Note: the PDK is modified. The flow below ran on IHP SG13G2 with a modified .lib file, in which the cells' delays, pin capacitances and power were randomly rescaled. The results are therefore not those of the original IHP SG13G2. The other PDK files (.lef, .gds, wire RC) are unchanged.

===== config.mk =====
export PLATFORM = ihp-sg13g2
export DESIGN_NAME = ps2_kbd_ctrl
export DESIGN_NICKNAME = d
export VERILOG_FILES = /design/src/rtl/ps2_kbd_ctrl.sv
export SDC_FILE = /design/constraint.sdc
export NUM_CORES = 1
export LEC_CHECK = 0
export BUFFER_PORTS_ARGS = -buffer_cell sg13g2_buf_2
export CORE_MARGIN = 20
export CORE_UTILIZATION = 40
export CTS_CLUSTER_DIAMETER = 120
export DETAILED_ROUTE_END_ITERATION = 10
export LIB_FILES = /design/modified/sg13g2_stdcell_typ_1p20V_25C.lib
export PLACE_DENSITY = 0.65
export SYNTH_ARGS = -nofsm -noshare
export SYNTH_HDL_FRONTEND = slang
export SYNTH_SLANG_ARGS = --single-unit

===== constraint.sdc =====
create_clock -name clk -period 1.6 [get_ports clk]
set_input_delay 0.16 -clock clk [delete_from_list [all_inputs] [get_ports clk]]
set_output_delay 0.16 -clock clk [all_outputs]
set_load 0.01 [all_outputs]

===== src/rtl/ps2_kbd_ctrl.sv =====
`default_nettype none
// +--------------------------------------------------------------------------+
// | ps2_kbd_ctrl : pops scan codes from the ps2_keyboard FIFO and decodes     |
// |                set-2 make/break/extended sequences into key events.       |
// | Revision     : 1.0                                                        |
// +--------------------------------------------------------------------------+
module ps2_kbd_ctrl #(
    parameter int REPEAT_FILTER = 1,
    parameter int PREFIX_TO     = 50000,
    parameter int TO_W          = 16
) (
    input  logic       clk,
    input  logic       rst,
    input  logic       ready,
    input  logic [7:0] data,
    input  logic       overflow,
    output logic       nextdata_n,
    output logic       key_valid,
    output logic [7:0] key_code,
    output logic       key_ext,
    output logic       key_release,
    output logic       key_repeat,
    output logic       key_down,
    output logic [7:0] cur_code,
    output logic       cur_ext,
    output logic [7:0] press_cnt,
    output logic       ovf_sticky,
    input  logic       ovf_clr
);

    typedef enum logic [1:0] {
        ST_IDLE = 2'd0,
        ST_POP  = 2'd1,
        ST_GAP  = 2'd2
    } state_t;

    localparam logic [TO_W-1:0] TO_LAST = TO_W'(PREFIX_TO - 1);

    state_t          state_q,       state_d;
    logic            nextdata_n_q,  nextdata_n_d;
    logic            key_valid_q,   key_valid_d;
    logic [7:0]      key_code_q,    key_code_d;
    logic            key_ext_q,     key_ext_d;
    logic            key_release_q, key_release_d;
    logic            key_repeat_q,  key_repeat_d;
    logic            key_down_q,    key_down_d;
    logic [7:0]      cur_code_q,    cur_code_d;
    logic            cur_ext_q,     cur_ext_d;
    logic [7:0]      press_cnt_q,   press_cnt_d;
    logic            ovf_sticky_q,  ovf_sticky_d;
    logic            ext_pend_q,    ext_pend_d;
    logic            brk_pend_q,    brk_pend_d;
    logic [TO_W-1:0] to_cnt_q,      to_cnt_d;

    logic same_key;
    logic emit;
    logic is_rep;

    // The byte is decoded as it is captured at the POP closing edge, so the
    // GAP-cycle event outputs come straight from flops.
    always_comb begin
        state_d       = state_q;
        nextdata_n_d  = 1'b1;
        key_valid_d   = 1'b0;
        key_code_d    = key_code_q;
        key_ext_d     = key_ext_q;
        key_release_d = key_release_q;
        key_repeat_d  = key_repeat_q;
        key_down_d    = key_down_q;
        cur_code_d    = cur_code_q;
        cur_ext_d     = cur_ext_q;
        press_cnt_d   = press_cnt_q;
        ext_pend_d    = ext_pend_q;
        brk_pend_d    = brk_pend_q;
        to_cnt_d      = to_cnt_q;
        same_key      = (data == cur_code_q) && (ext_pend_q == cur_ext_q);
        emit          = 1'b0;
        is_rep        = 1'b0;

        case (state_q)
            ST_IDLE: begin
                if (ready) begin
                    state_d      = ST_POP;
                    nextdata_n_d = 1'b0;
                end else if (ext_pend_q || brk_pend_q) begin
                    if (to_cnt_q == TO_LAST) begin
                        ext_pend_d = 1'b0;
                        brk_pend_d = 1'b0;
                        to_cnt_d   = '0;
                    end else begin
                        to_cnt_d = to_cnt_q + 1'b1;
                    end
                end
            end

            ST_POP: begin
                state_d  = ST_GAP;
                to_cnt_d = '0;
                if ((data == 8'h00) || (data == 8'hFF)) begin
                    ext_pend_d = 1'b0;
                    brk_pend_d = 1'b0;
                end else if (data == 8'hE0) begin
                    ext_pend_d = 1'b1;
                end else if (data == 8'hF0) begin
                    brk_pend_d = 1'b1;
                end else begin
                    ext_pend_d = 1'b0;
                    brk_pend_d = 1'b0;
                    if (brk_pend_q) begin
                        emit = 1'b1;
                        if (same_key) begin
                            key_down_d = 1'b0;
                        end
                    end else if (key_down_q && same_key) begin
                        is_rep = 1'b1;
                        emit   = (REPEAT_FILTER == 0);
                    end else begin
                        emit        = 1'b1;
                        cur_code_d  = data;
                        cur_ext_d   = ext_pend_q;
                        key_down_d  = 1'b1;
                        press_cnt_d = press_cnt_q + 8'd1;
                    end
                    if (emit) begin
                        key_valid_d   = 1'b1;
                        key_code_d    = data;
                        key_ext_d     = ext_pend_q;
                        key_release_d = brk_pend_q;
                        key_repeat_d  = is_rep;
                    end
                end
            end

            ST_GAP: begin
                state_d = ST_IDLE;
            end

            default: begin
                state_d = ST_IDLE;
            end
        endcase

        // A simultaneous set wins over clear.
        if (overflow) begin
            ovf_sticky_d = 1'b1;
        end else if (ovf_clr) begin
            ovf_sticky_d = 1'b0;
        end else begin
            ovf_sticky_d = ovf_sticky_q;
        end
    end

    always_ff @(posedge clk or negedge rst) begin
        if (!rst) begin
            state_q       <= ST_IDLE;
            nextdata_n_q  <= 1'b1;
            key_valid_q   <= 1'b0;
            key_code_q    <= 8'h00;
            key_ext_q     <= 1'b0;
            key_release_q <= 1'b0;
            key_repeat_q  <= 1'b0;
            key_down_q    <= 1'b0;
            cur_code_q    <= 8'h00;
            cur_ext_q     <= 1'b0;
            press_cnt_q   <= 8'h00;
            ovf_sticky_q  <= 1'b0;
            ext_pend_q    <= 1'b0;
            brk_pend_q    <= 1'b0;
            to_cnt_q      <= '0;
        end else begin
            state_q       <= state_d;
            nextdata_n_q  <= nextdata_n_d;
            key_valid_q   <= key_valid_d;
            key_code_q    <= key_code_d;
            key_ext_q     <= key_ext_d;
            key_release_q <= key_release_d;
            key_repeat_q  <= key_repeat_d;
            key_down_q    <= key_down_d;
            cur_code_q    <= cur_code_d;
            cur_ext_q     <= cur_ext_d;
            press_cnt_q   <= press_cnt_d;
            ovf_sticky_q  <= ovf_sticky_d;
            ext_pend_q    <= ext_pend_d;
            brk_pend_q    <= brk_pend_d;
            to_cnt_q      <= to_cnt_d;
        end
    end

    assign nextdata_n  = nextdata_n_q;
    assign key_valid   = key_valid_q;
    assign key_code    = key_code_q;
    assign key_ext     = key_ext_q;
    assign key_release = key_release_q;
    assign key_repeat  = key_repeat_q;
    assign key_down    = key_down_q;
    assign cur_code    = cur_code_q;
    assign cur_ext     = cur_ext_q;
    assign press_cnt   = press_cnt_q;
    assign ovf_sticky  = ovf_sticky_q;

endmodule
`default_nettype wire


===== ihp-sg13g2_excerpts/config.mk =====
# Excerpt of ihp-sg13g2/config.mk
# A value set with ?= is a default, which the design's own settings replace.
export DONT_USE_CELLS += \
sg13g2_lgcp_1 \
sg13g2_sighold \
sg13g2_slgcp_1 \
sg13g2_dfrbp_2
export MIN_ROUTING_LAYER    ?= Metal2
export MAX_ROUTING_LAYER    ?= Metal5

===== ihp-sg13g2_excerpts/tech.lef =====
# Excerpt of ihp-sg13g2/lef/sg13g2_tech.lef
LAYER Metal1
  TYPE ROUTING ;
  DIRECTION HORIZONTAL ;
  PITCH 0.42 ;
  WIDTH 0.16 ;
END Metal1
LAYER Metal2
  TYPE ROUTING ;
  DIRECTION VERTICAL ;
  PITCH 0.48 ;
  WIDTH 0.20 ;
END Metal2
LAYER Metal3
  TYPE ROUTING ;
  DIRECTION HORIZONTAL ;
  PITCH 0.42 ;
  WIDTH 0.20 ;
END Metal3
LAYER Metal4
  TYPE ROUTING ;
  DIRECTION VERTICAL ;
  PITCH 0.48 ;
  WIDTH 0.20 ;
END Metal4
LAYER Metal5
  TYPE ROUTING ;
  DIRECTION HORIZONTAL ;
  PITCH 0.42 ;
  WIDTH 0.20 ;
END Metal5
# Excerpt of ihp-sg13g2/lef/sg13g2_stdcell.lef
SITE CoreSite
  CLASS CORE ;
  SIZE 0.48 BY 3.78 ;
END CoreSite

===== ihp-sg13g2_excerpts/setRC.tcl =====
# Excerpt of ihp-sg13g2/setRC.tcl
# kohm/um and pF/um, for estimates until the routed wires are extracted.
set_layer_rc -layer Metal2 -resistance 2.53519E-03 -capacitance 1.69121E-04
set_layer_rc -layer Metal3 -resistance 1.54329E-03 -capacitance 1.82832E-04
set_layer_rc -layer Metal4 -resistance 6.31424E-04 -capacitance 1.66454E-04
set_layer_rc -layer Metal5 -resistance 6.84051E-04 -capacitance 8.57431E-05
set_wire_rc -signal -resistance 2.07259E-03 -capacitance 1.73072E-04
set_wire_rc -clock -resistance 2.48603E-03 -capacitance 1.44812E-04

===== ihp-sg13g2_excerpts/modified/cells.lib =====
/* modified .lib (not the original values) */
/* An excerpt, not the whole library; the values are the modified ones that the flow read. Cells:
   for some kinds of gate, the type with the most total area after synthesis of the first run. It
   also covers part of the worst setup path after layout of the first run. Delay tables are given
   for some arcs of that path, cut to the rows and columns near its slews and loads. Of an arc's
   conditions, only those that set its delay on the path are kept. Further tables are examples, with
   their first few index points only. Other cells, attributes and tables are omitted. */
/* /design/modified/sg13g2_stdcell_typ_1p20V_25C.lib (modified) */
library (sg13g2_stdcell_typ_1p20V_25C) {
  delay_model : table_lookup;
  capacitive_load_unit (1,pf);
  leakage_power_unit : "1pW";
  time_unit : "1ns";
  voltage_unit : "1V";
  nom_voltage : 1.2;
  power_lut_template (POWER_7x7ds1) {
    variable_1 : input_transition_time;
    variable_2 : total_output_net_capacitance;
  }
  lu_table_template (TIMING_DELAY_7x7ds1) {
    variable_1 : input_net_transition;
    variable_2 : total_output_net_capacitance;
  }
  power_lut_template (passive_POWER_7x1ds1) {
    variable_1 : input_transition_time;
  }
  cell (sg13g2_a21o_1) {
    area : 12.7008;
    cell_leakage_power : 66.4843;
    pin (X) {
      direction : "output";
      function : "((A1*A2)+B1)";
      timing () {
        related_pin : "B1";
        timing_sense : positive_unate;
        timing_type : combinational;
        when : "(A1 * !A2)";
        cell_rise (TIMING_DELAY_7x7ds1) {
          index_1 ("0.0186, 0.0966");
          index_2 ("0.001, 0.0234");
          values ( \
            "0.0439019, 0.0989211", \
            "0.0721673, 0.128482" \
          );
        }
      }
    }
    pin (A1) {
      direction : "input";
      capacitance : 0.00201101;
      rise_capacitance : 0.00200539;
      fall_capacitance : 0.00201664;
    }
    pin (A2) {
      direction : "input";
      capacitance : 0.00207743;
      rise_capacitance : 0.00211003;
      fall_capacitance : 0.00204483;
    }
    pin (B1) {
      direction : "input";
      capacitance : 0.00194741;
      rise_capacitance : 0.00199501;
      fall_capacitance : 0.00189981;
    }
  }
  cell (sg13g2_a221oi_1) {
    area : 14.5152;
    pin (Y) {
      direction : "output";
      function : "!((A1*A2)+(B1*B2)+C1)";
      timing () {
        related_pin : "B2";
        timing_sense : negative_unate;
        timing_type : combinational;
        when : "(A1 * !A2 * B1 * !C1)";
        cell_rise (TIMING_DELAY_7x7ds1) {
          index_1 ("0.0966, 0.174");
          index_2 ("0.001, 0.0234");
          values ( \
            "0.113102, 0.2802", \
            "0.130716, 0.302403" \
          );
        }
      }
    }
    pin (A1) {
      direction : "input";
      capacitance : 0.00219525;
      rise_capacitance : 0.00217652;
      fall_capacitance : 0.00221397;
    }
    pin (A2) {
      direction : "input";
      capacitance : 0.00222183;
      rise_capacitance : 0.00225756;
      fall_capacitance : 0.0021861;
    }
    pin (B1) {
      direction : "input";
      capacitance : 0.00216415;
      rise_capacitance : 0.002158;
      fall_capacitance : 0.00217031;
    }
    pin (B2) {
      direction : "input";
      capacitance : 0.00223524;
      rise_capacitance : 0.00228308;
      fall_capacitance : 0.0021874;
    }
    pin (C1) {
      direction : "input";
      capacitance : 0.00211337;
      rise_capacitance : 0.00217069;
      fall_capacitance : 0.00205604;
    }
  }
  cell (sg13g2_and4_1) {
    area : 14.5152;
    cell_leakage_power : 83.5499;
    pin (X) {
      direction : "output";
      function : "(A*B*C*D)";
      timing () {
        related_pin : "A";
        timing_sense : positive_unate;
        timing_type : combinational;
        cell_rise (TIMING_DELAY_7x7ds1) {
          index_1 ("0.0186, 0.0966, 0.174");
          index_2 ("0.001, 0.0234");
          values ( \
            "0.118334, 0.204516", \
            "0.149614, 0.23651", \
            "0.175162, 0.263011" \
          );
        }
      }
    }
    pin (A) {
      direction : "input";
      capacitance : 0.00172993;
      rise_capacitance : 0.00172017;
      fall_capacitance : 0.00173969;
    }
    pin (B) {
      direction : "input";
      capacitance : 0.00182193;
      rise_capacitance : 0.00184709;
      fall_capacitance : 0.00179676;
    }
    pin (C) {
      direction : "input";
      capacitance : 0.00181857;
      rise_capacitance : 0.00185053;
      fall_capacitance : 0.00178661;
    }
    pin (D) {
      direction : "input";
      capacitance : 0.00182438;
      rise_capacitance : 0.00186323;
      fall_capacitance : 0.00178552;
    }
  }
  cell (sg13g2_buf_1) {
    area : 7.2576;
    cell_leakage_power : 67.2934;
    pin (X) {
      direction : "output";
      function : "A";
      timing () {
        related_pin : "A";
        timing_sense : positive_unate;
        timing_type : combinational;
        cell_fall (TIMING_DELAY_7x7ds1) {
          index_1 ("0.174, 0.3294");
          index_2 ("0.001, 0.0234, 0.039");
          values ( \
            "0.0969873, 0.150387, 0.18264", \
            "0.122107, 0.179022, 0.211188" \
          );
        }
      }
    }
    pin (A) {
      direction : "input";
      capacitance : 0.00221812;
      rise_capacitance : 0.00224688;
      fall_capacitance : 0.00218937;
    }
  }
  cell (sg13g2_dfrbpq_1) {
    area : 48.9888;
    cell_leakage_power : 290.994;
    pin (Q) {
      direction : "output";
      function : "IQ";
      timing () {
        related_pin : "CLK";
        timing_sense : non_unate;
        timing_type : rising_edge;
        cell_rise (TIMING_DELAY_7x7ds1) {
          index_1 ("0.0186, 0.0966, 0.174");
          index_2 ("0.0234, 0.039");
          values ( \
            "0.221556, 0.264872", \
            "0.259702, 0.303134", \
            "0.28525, 0.328671" \
          );
        }
      }
    }
    pin (CLK) {
      direction : "input";
      capacitance : 0.00227114;
      rise_capacitance : 0.00243487;
      fall_capacitance : 0.00208012;
      internal_power () {
        rise_power (passive_POWER_7x1ds1) {
          index_1 ("0.0186, 0.0966");
          values ( \
            "0.0101631, 0.00980766" \
          );
        }
      }
    }
    pin (D) {
      direction : "input";
      capacitance : 0.00116409;
      rise_capacitance : 0.00115581;
      fall_capacitance : 0.00117237;
    }
    pin (RESET_B) {
      direction : "input";
      capacitance : 0.00417106;
      rise_capacitance : 0.0041792;
      fall_capacitance : 0.00416427;
    }
    ff (IQ,IQN) {
      clear : "RESET_B'";
      clocked_on : "CLK";
      next_state : "D";
    }
  }
  cell (sg13g2_inv_1) {
    area : 5.4432;
    cell_leakage_power : 48.5125;
    pin (Y) {
      direction : "output";
      function : "!(A)";
      timing () {
        related_pin : "A";
        timing_sense : negative_unate;
        timing_type : combinational;
        cell_rise (TIMING_DELAY_7x7ds1) {
          index_1 ("0.0186, 0.0966");
          index_2 ("0.001, 0.0234, 0.039");
          values ( \
            "0.0170687, 0.0704644, 0.106354", \
            "0.0330617, 0.105725, 0.143044" \
          );
        }
      }
    }
    pin (A) {
      direction : "input";
      capacitance : 0.0026954;
      rise_capacitance : 0.00274405;
      fall_capacitance : 0.00264677;
    }
  }
  cell (sg13g2_mux2_1) {
    area : 18.144;
    cell_leakage_power : 130.56;
    pin (X) {
      direction : "output";
      function : "(!S*A0)+(S*A1)";
      timing () {
        related_pin : "A0";
        timing_sense : positive_unate;
        timing_type : combinational;
        cell_rise (TIMING_DELAY_7x7ds1) {
          index_1 ("0.0186, 0.0966, 0.174");
          index_2 ("0.001, 0.0234");
          values ( \
            "0.0754296, 0.142855", \
            "0.109336, 0.177079", \
            "0.13241, 0.201005" \
          );
        }
      }
      internal_power () {
        related_pin : "S";
        rise_power (POWER_7x7ds1) {
          index_1 ("0.0186, 0.0966, 0.174");
          index_2 ("0.001, 0.0234, 0.039");
          values ( \
            "0.0121629, 0.0126729, 0.0127097", \
            "0.0120405, 0.0125246, 0.0126029", \
            "0.0119987, 0.0123879, 0.0124705" \
          );
        }
      }
    }
    pin (A0) {
      direction : "input";
      capacitance : 0.00266933;
      rise_capacitance : 0.00271009;
      fall_capacitance : 0.00262856;
    }
    pin (A1) {
      direction : "input";
      capacitance : 0.00276923;
      rise_capacitance : 0.00280982;
      fall_capacitance : 0.00272863;
    }
    pin (S) {
      direction : "input";
      capacitance : 0.0048483;
      rise_capacitance : 0.00489273;
      fall_capacitance : 0.00480387;
    }
  }
  cell (sg13g2_nand4_1) {
    area : 10.8864;
    cell_leakage_power : 53.1116;
    pin (Y) {
      direction : "output";
      function : "!(A*B*C*D)";
      timing () {
        related_pin : "B";
        timing_sense : negative_unate;
        timing_type : combinational;
        cell_fall (TIMING_DELAY_7x7ds1) {
          index_1 ("0.0966, 0.174, 0.3294");
          index_2 ("0.001, 0.0234");
          values ( \
            "0.145657, 0.421837", \
            "0.173304, 0.467392", \
            "0.213252, 0.550242" \
          );
        }
      }
      timing () {
        related_pin : "D";
        timing_sense : negative_unate;
        timing_type : combinational;
        cell_fall (TIMING_DELAY_7x7ds1) {
          index_1 ("0.0966, 0.174, 0.3294");
          index_2 ("0.001, 0.0234, 0.039");
          values ( \
            "0.163191, 0.434978, 0.619343", \
            "0.18975, 0.470154, 0.655326", \
            "0.228735, 0.531023, 0.720851" \
          );
        }
      }
    }
    pin (A) {
      direction : "input";
      capacitance : 0.00221069;
      rise_capacitance : 0.0022349;
      fall_capacitance : 0.00218648;
    }
    pin (B) {
      direction : "input";
      capacitance : 0.00231796;
      rise_capacitance : 0.00239237;
      fall_capacitance : 0.00224354;
    }
    pin (C) {
      direction : "input";
      capacitance : 0.00233238;
      rise_capacitance : 0.00241658;
      fall_capacitance : 0.00224818;
    }
    pin (D) {
      direction : "input";
      capacitance : 0.00230949;
      rise_capacitance : 0.00240338;
      fall_capacitance : 0.00221561;
    }
  }
  cell (sg13g2_nor3_1) {
    area : 9.072;
    cell_leakage_power : 63.7063;
    pin (Y) {
      direction : "output";
      function : "!(A+B+C)";
    }
    pin (A) {
      direction : "input";
      capacitance : 0.00301098;
      rise_capacitance : 0.00297013;
      fall_capacitance : 0.00305182;
    }
    pin (B) {
      direction : "input";
      capacitance : 0.00302226;
      rise_capacitance : 0.00301265;
      fall_capacitance : 0.00303188;
    }
    pin (C) {
      direction : "input";
      capacitance : 0.00289876;
      rise_capacitance : 0.00297618;
      fall_capacitance : 0.00282134;
    }
  }
  cell (sg13g2_nor4_1) {
    area : 10.8864;
    pin (Y) {
      direction : "output";
      function : "!(A+B+C+D)";
      timing () {
        related_pin : "B";
        timing_sense : negative_unate;
        timing_type : combinational;
        cell_rise (TIMING_DELAY_7x7ds1) {
          index_1 ("0.0186, 0.0966");
          index_2 ("0.001, 0.0234, 0.039");
          values ( \
            "0.116522, 0.396707, 0.589111", \
            "0.142837, 0.424312, 0.617345" \
          );
        }
      }
    }
    pin (A) {
      direction : "input";
      capacitance : 0.00298675;
      rise_capacitance : 0.0029524;
      fall_capacitance : 0.00302109;
    }
    pin (B) {
      direction : "input";
      capacitance : 0.003003;
      rise_capacitance : 0.00299387;
      fall_capacitance : 0.00301212;
    }
    pin (C) {
      direction : "input";
      capacitance : 0.00297233;
      rise_capacitance : 0.00298617;
      fall_capacitance : 0.00295848;
    }
    pin (D) {
      direction : "input";
      capacitance : 0.00283259;
      rise_capacitance : 0.00292446;
      fall_capacitance : 0.00274073;
    }
  }
  cell (sg13g2_o21ai_1) {
    area : 9.072;
    cell_leakage_power : 103.845;
    pin (Y) {
      direction : "output";
      function : "!((A1+A2)*B1)";
      timing () {
        related_pin : "A1";
        timing_sense : negative_unate;
        timing_type : combinational;
        cell_rise (TIMING_DELAY_7x7ds1) {
          index_1 ("0.0186, 0.0966, 0.174");
          index_2 ("0.001, 0.0234, 0.039");
          values ( \
            "0.0989254, 0.330968, 0.489856", \
            "0.141115, 0.378927, 0.538235", \
            "0.168548, 0.419972, 0.579863" \
          );
        }
      }
    }
    pin (A1) {
      direction : "input";
      capacitance : 0.00236009;
      rise_capacitance : 0.00242493;
      fall_capacitance : 0.00229524;
    }
    pin (A2) {
      direction : "input";
      capacitance : 0.00233842;
      rise_capacitance : 0.00246928;
      fall_capacitance : 0.00220756;
    }
    pin (B1) {
      direction : "input";
      capacitance : 0.00224674;
      rise_capacitance : 0.00230973;
      fall_capacitance : 0.00218375;
    }
  }
  cell (sg13g2_or4_1) {
    area : 14.5152;
    cell_leakage_power : 52.1258;
    pin (X) {
      direction : "output";
      function : "(A+B+C+D)";
      timing () {
        related_pin : "A";
        timing_sense : positive_unate;
        timing_type : combinational;
        cell_rise (TIMING_DELAY_7x7ds1) {
          index_1 ("0.0186, 0.0966");
          index_2 ("0.001, 0.0234");
          values ( \
            "0.0992985, 0.201671", \
            "0.162626, 0.264773" \
          );
        }
      }
    }
    pin (A) {
      direction : "input";
      capacitance : 0.00263961;
      rise_capacitance : 0.00265304;
      fall_capacitance : 0.00262617;
    }
    pin (B) {
      direction : "input";
      capacitance : 0.00254709;
      rise_capacitance : 0.0025829;
      fall_capacitance : 0.0025113;
    }
    pin (C) {
      direction : "input";
      capacitance : 0.00251368;
      rise_capacitance : 0.00256568;
      fall_capacitance : 0.00246169;
    }
    pin (D) {
      direction : "input";
      capacitance : 0.00242994;
      rise_capacitance : 0.0025363;
      fall_capacitance : 0.00232357;
    }
  }
  cell (sg13g2_xnor2_1) {
    area : 14.5152;
    cell_leakage_power : 136.337;
    pin (Y) {
      direction : "output";
      function : "!(A^B)";
      timing () {
        related_pin : "A";
        timing_sense : non_unate;
        timing_type : combinational;
        cell_rise (TIMING_DELAY_7x7ds1) {
          index_1 ("0.0186, 0.0966, 0.174");
          index_2 ("0.001, 0.0234");
          values ( \
            "0.0750666, 0.257253", \
            "0.113074, 0.301645", \
            "0.136685, 0.339986" \
          );
        }
      }
      internal_power () {
        related_pin : "B";
        rise_power (POWER_7x7ds1) {
          index_1 ("0.0186, 0.0966, 0.174");
          index_2 ("0.001, 0.0234");
          values ( \
            "0.00715919, 0.00712944", \
            "0.00685572, 0.00699761", \
            "0.00686075, 0.00701015" \
          );
        }
      }
    }
    pin (A) {
      direction : "input";
      capacitance : 0.00567801;
      rise_capacitance : 0.00571153;
      fall_capacitance : 0.00564449;
    }
    pin (B) {
      direction : "input";
      capacitance : 0.00513919;
      rise_capacitance : 0.00516071;
      fall_capacitance : 0.00511768;
    }
  }
}

The following results are with the modified .lib, not the original.
# Use of the excerpt's cells after synthesis of the first run
# synth_cells_by_type
cell	count	area_um2
dfrbpq_1	52	2547.4
mux2_1	18	326.6
xnor2_1	18	261.3
nor3_1	19	172.4
nand4_1	15	163.3
o21ai_1	14	127.0
a21o_1	9	114.3
inv_1	20	108.9
nor4_1	9	98.0
a221oi_1	5	72.6
buf_1	9	65.3
and4_1	3	43.5
or4_1	2	29.0
types not in the excerpt (15)	57	553.3
total	250	4682.9

# Slew, load and delay along the final worst setup path of the first run
# Extracted parasitics: loads include the wires, and delays are computed at the effective capacitance, not at the whole load.
# layout_path_start
path_type	register -> register
launch_clk_at_ns	0.2132
# layout_arcs
cell	arc	edge_in_out	wire_delay_in_ns	input_slew_ns	load_pF	cell_delay_ns
dfrbpq_1	CLK to Q	rise to rise	0.0000	0.0432	0.0288	0.2482
nand4_1	B to Y	rise to fall	0.0005	0.1224	0.0099	0.2670
buf_1	A to X	fall to fall	0.0001	0.2260	0.0205	0.1526
nor4_1	B to Y	fall to rise	0.0003	0.0691	0.0057	0.1925
nand4_1	D to Y	rise to fall	0.0000	0.1881	0.0042	0.2340
a221oi_1	B2 to Y	fall to rise	0.0000	0.1372	0.0026	0.1342
a21o_1	B1 to X	rise to rise	0.0000	0.0906	0.0018	0.0719
# layout_path_end
arrival_time_ns	1.5146
required_ns	1.7080
slack_ns	0.1934

The following results are with the modified .lib, not the original.
==> impl_metrics.toml, run 1 <==
[final_layout]
utilization_pct = 48.61
fin_cells = 322
num-fill-cells = 646
drive_gt1_share_pct = 19.25
antenna_cells = 0
regArea_um2 = 2547
nets = 333
fin_area_um2 = 5358
multiInputGateArea_um2 = 1938
area_delta_synth_final_pct = 14.41

[global_routing]
grt_pass1_wl_um = 13090
antenna_found_initial = 0
grt-ovfl-total = 0
grt_pass1_vias = 2119
grt_max_degree = 9
grtUsageTotal_pct = 5.339

[routing]
ant_nets = 0
wl_metal3_um = 3802
drcViolationCount = 0
dr.pass1.iters = 4
via_per_inst = 6.379
drt-metal2-wl_um = 4364
drt_wl_total_um = 8293
metal4WireLength_um = 126
num_vias = 2054
wire_per_inst_um = 25.75
drtIter0Drc = 87

[clock_network]
cts_resized = 0
numCtsBuffers = 9
cts_root_buf = "buf_4"
htree_levels = 3
clock_latency_ps = 220
clock-sinks = 52
clk_pin_slew_ps = 50
clock_path_buffers = 2
cts_tree = "built"

[hold_path]
min_path_type = "in2reg"

[sta]
max_slew_margin_pct = 88.00
tightestPinTransition_ps = 300.8
fin_crit_sh_pct = 87.91
drv_fanout = 0
drv_slew = 0
finalHoldViolations = 0
tns_ps = 0
rsz0062_at_grt = "false"
post-route-min-period_ps = 1407
fin_ws_ps = 193.4
setup_violations = 0
skew_ps = 7.345
fmaxAchievable_ghz = 0.7109

[logic_synthesis]
synthTopCellsByArea = "dfrbpq_1, mux2_1, xnor2_1, nor3_1, nand4_1"
yosysUniqueCellTypes = 28
netlist_instances = 250
synth_top_area_cell = "dfrbpq_1"
netlist_area_um2 = 4683
ys_ff_latch = 52
ys_warn_count = 1
syn_nets = 263
synth_top_cell_area_share_pct = 54.40
syn-mean-instance-area_um2 = 18.73
synth-seq-area-share_pct = 54.40

[setup_path]
critical-path-max-stage-delay_ps = 270
critPathRequiredTime_ps = 1710
path_buf_inv = 1
crit_type = "reg2reg"
crit_family = "simple AND/OR/NAND/NOR gates"
arrival_ps = 1510
path_cells = "nand4_1, buf_1, nor4_1, nand4_1, a221oi_1, a21o_1"
cp_slowest_cell = "nand4_1"
endpoint_kind = "flop"
cp_max_fo = 5
start_kind = "flop"
crit_top_cell = "nand4_1"

[flow_run]
maxCapViolations = 0

[place]
dp_worst_setup_slack_ps = 73.14
placed_cells = 307
dpl.hpwl_um = 6385
gp_congestion = 0.5114
port_buffers = 44
post_dp_cell_area_um2 = 5176

[die]
die_h_um = 148.2
io_pins = 45
die_w_um = 148.2
die_area_um2 = 21960
taps = 0
start_util_pct = 42.49
core-area_um2 = 11020
rows = 27

[power]
p_leak_nw = 173.2
irDropWorstVdd_mv = 5.305
powerDensity_nw_per_um2 = 706.3

[run_status]
status = "finished clean"
==> per-layer routing <==
layer | share of wire, % | GRT usage [%] | vias up
Metal1 | - | - | 1075
Metal2 | 53 | 13.29 | 949
Metal3 | 46 | 8.622 | 30
Metal4 | 1.5 | 0 | 0
Metal5 | 0 | 0 | -
==> final cells by class <==
| class | instances | share of cell area, % |
|---|---|---|
| multi-input cells | 167 | 36.17 |
| repair buffers | 70 | 11.14 |
| inverters | 20 | 2.032 |
| clock buffers | 13 | 3.115 |
| flip-flops and latches | 52 | 47.54 |
==> worst paths after layout <==
| path | startpoint | endpoint | slack [ps] | depth (start not counted) |
|---|---|---|---|---|
| min reg2reg | key_repeat | key_repeat | 280 | 1 |
| max in group asynchronous | rst | press_cnt[1] | 1000 | 3 |
| min in group asynchronous | rst | to_cnt_q[2] | 160 | 1 |
| min | overflow | ovf_sticky | 80 | 2 |
| max reg2reg | to_cnt_q[5] | to_cnt_q[14] | 190 | 6 |
| max | to_cnt_q[5] | to_cnt_q[14] | 190 | 6 |
==> stage by stage <==
stage               hold WS (ps)  power, mW
floorplan                  245.6      2.716
global placement           270.8      3.148
detailed placement         269.7      3.170
CTS                        73.13      3.815
global route               65.94      3.966
finish                     82.39      3.784
==> cells in the mapped netlist <==
cell,count
and4_1,3
mux2_1,18
a22oi_1,2
buf_4,1
nand3_1,6
nand2_1,10
xnor2_1,18
nor4_1,9
nor4_2,2
nand4_1,15
nor3_1,19
a221oi_1,5
or4_1,2
dfrbpq_1,52
nand2b_1,4
nor2b_1,2
nor3_2,1
buf_2,1
o21ai_1,14
and2_1,1
buf_1,9
a21o_1,9
nor2_1,12
or2_1,1
and3_1,2
a21oi_1,7
xor2_1,5
inv_1,20
==> registers in the layout (all words and copies together) (netlist names), 2 cells and up <==
name	flops
state_q	2
key_code	8
press_cnt	8
to_cnt_q	16
cur_code	8
==> cells by family (layout without fill, tap and decap cells) <==
kind of cell    Yosys count  after routing  share of synthesized area [%]
compound gates           37             37                          8.522
buf+inv                  31            103                          4.223
mux                      18             18                          6.974
xor+xnor                 23             23                          7.129
simple gates             89             89                          18.75
flops                    52             52                          54.40
==> report_power, final <==
group | switching [mW] | total (mW) | internal [mW]
Sequential | 0.164 | 2.19 | 2.02
Clock | 0.260 | 0.642 | 0.382
Combinational | 0.397 | 0.955 | 0.558
Total | 0.821 | 3.78 | 2.96
==> what timing repair did <==
| item | 4_1_cts | 5_1_grt |
|---|---|---|
| endpoints found under the setup margin | 0 | 5 |
| hold buffers | 0 | 0 |
| setup buffers | 0 | 2 |
==> placed cells by master, fill, tap and decap left out, drive strengths merged, types with 3 or more instances in the layout <==
cell type / count
and4: 3
inv: 20
o21ai: 14
nor2: 12
nor3: 20
xnor2: 18
mux2: 18
nand2b: 4
nand3: 6
buf: 83
nand4: 15
a21oi: 7
nor4: 11
xor2: 5
dfrbpq: 52
a221oi: 5
a21o: 9
nand2: 10
Power figures use the tool's default switching activity.
==> inputs of run 2 (changes only) <==
--- a/config.mk
+++ b/config.mk
@@ -6,7 +6,7 @@
 export NUM_CORES = 1
 export LEC_CHECK = 0
 export BUFFER_PORTS_ARGS = -buffer_cell sg13g2_buf_2
-export CORE_MARGIN = 20
+export CORE_MARGIN = 35
 export CORE_UTILIZATION = 40
 export CTS_CLUSTER_DIAMETER = 120
 export DETAILED_ROUTE_END_ITERATION = 10
The following results are with the modified .lib, not the original.
==> run 2 against run 1 <==
Compared with the run above:
- routed wire length increased by 9.9%
- cell area decreased by 0.54%
- cell count decreased by 1.2%
- total power increased by 0.10%
- sequential power about the same
- utilization decreased by 0.26 points
- clock power decreased by 0.6%
- hold slack improved by 5.5 ps
- sequential share of layout area increased by 0.26 points
- clock-buffer cell count unchanged
==> impl_metrics.toml, run 2 (synthesized netlist as in run 1, its figures left out) <==
[run_status]
status = "finished clean"

[die]
die_w_um = 178.2
taps = 0
die_area_um2 = 31760
start_util_pct = 42.49
die_h_um = 178.2
core-area_um2 = 11020
io_pins = 45
rows = 27

[sta]
drv_slew = 0
fmaxAchievable_ghz = 0.6940
max_slew_margin_pct = 89.06
tightestPinTransition_ps = 274.2
rsz0062_at_grt = "false"
drv_fanout = 0
skew_ps = 3.416
fin_crit_sh_pct = 90.06
setup_violations = 0
post-route-min-period_ps = 1441
tns_ps = 0
finalHoldViolations = 0

[final_layout]
area_delta_synth_final_pct = 13.79
fin_cells = 318
final_cell_mix = "dfrbpq_1, buf_2, inv_1, buf_1, nor3_1"
utilization_pct = 48.35
largest_reg_flops = 16
multiInputGateArea_um2 = 1938
largest_register = "to_cnt_q"
mostFrequentLayoutCell = "dfrbpq_1"
nets = 329
regArea_um2 = 2547
antenna_cells = 0
drive_gt1_share_pct = 19.50
num-fill-cells = 654

[place]
gp_congestion = 0.5100
placed_cells = 305
port_buffers = 44
dpl.hpwl_um = 7176

[clock_network]
numCtsBuffers = 9
cts_root_buf = "buf_4"
cts_tree = "built"
cts-hold-fix-buffers = 0
cts_resized = 0
clock-sinks = 52
clock_latency_ps = 210
clk_pin_slew_ps = 40
clock_path_buffers = 2
postCtsSetupBuffers = 0
htree_levels = 3

[setup_path]
start_kind = "flop"
cp_max_fo = 7
r2r_cells = 6
reg2reg_from = "ext_pend_q"
r2r-end = "key_code[6]"
endpoint_kind = "flop"
crit_type = "reg2reg"
critPathRequiredTime_ps = 1690
arrival_ps = 1530
r2r_slack_ps = 160

[global_routing]
grt_pass1_wl_um = 14080
grt_max_degree = 9
antenna_found_initial = 0
grt-ovfl-total = 0
grtUsageTotal_pct = 3.916
grt_pass1_vias = 2069

[routing]
via_per_inst = 6.305
drcViolationCount = 0
ant_nets = 0
drtIter0Drc = 120
dr.pass1.iters = 4
wire_per_inst_um = 28.67
drt_wl_total_um = 9118
num_vias = 2005

[power]
p_leak_nw = 173.2
powerDensity_nw_per_um2 = 710.9
irDropWorstVdd_mv = 11.69

[hold_path]
hold_path_end = "ovf_sticky"
min_from = "overflow"
min_path_type = "in2reg"
min_path_cells = 2

[flow_run]
maxCapViolations = 0
[run 2: area by class of cell]
class / instances / share of cell area (%)
clock buffers: 13 / 3.132
inverters: 20 / 2.043
multi-input cells: 167 / 36.36
flip-flops and latches: 52 / 47.80
repair buffers: 66 / 10.66
[run 2: metrics by stage]
step	hold WS [ps]	power, mW	instance area, um2	setup WS [ps]
after CTS	76.50	3.839	5329	165.7
after floorplan	245.6	2.716	4683	281.9
after detailed placement	269.2	3.198	5162	181.6
after global placement	268.2	3.177	5162	205.8
after global routing	59.50	3.985	5329	21.49
final	87.87	3.788	5329	159.1
[run 2: routing by layer]
metal	wire (um)	share of wire, %	global-route usage (%)	up-vias
Metal1	-	-	-	1069
Metal5	0	0	0	-
Metal4	82	0.90	0	0
Metal3	4156	46	6.465	25
Metal2	4879	54	9.507	911
[run 2: worst max-delay path, stage by stage, from the launching register on]
cell and delay, ps:
dfrbpq_1 250, xnor2_1 170, nand4_1 310, nor3_1 180
a21oi_1 110, buf_1 150, mux2_1 160
[run 2: power by group]
group	internal, mW	total [mW]	switching, mW
combinational	0.550	0.971	0.420
sequential	2.02	2.18	0.156
clock	0.382	0.638	0.256
total	2.96	3.79	0.833
[run 2: how the worst max path moves through the flow]
stage                 from      endpoint  cells past startpoint
6_report        ext_pend_q   key_code[6]                      6
5_1_grt        to_cnt_q[2]  to_cnt_q[15]                      6
3_5_place_dp    ext_pend_q  press_cnt[6]                      6
2_1_floorplan   ext_pend_q       cur_ext                      6
4_1_cts         ext_pend_q  press_cnt[6]                      6
3_3_place_gp       data[7]   key_code[0]                      7
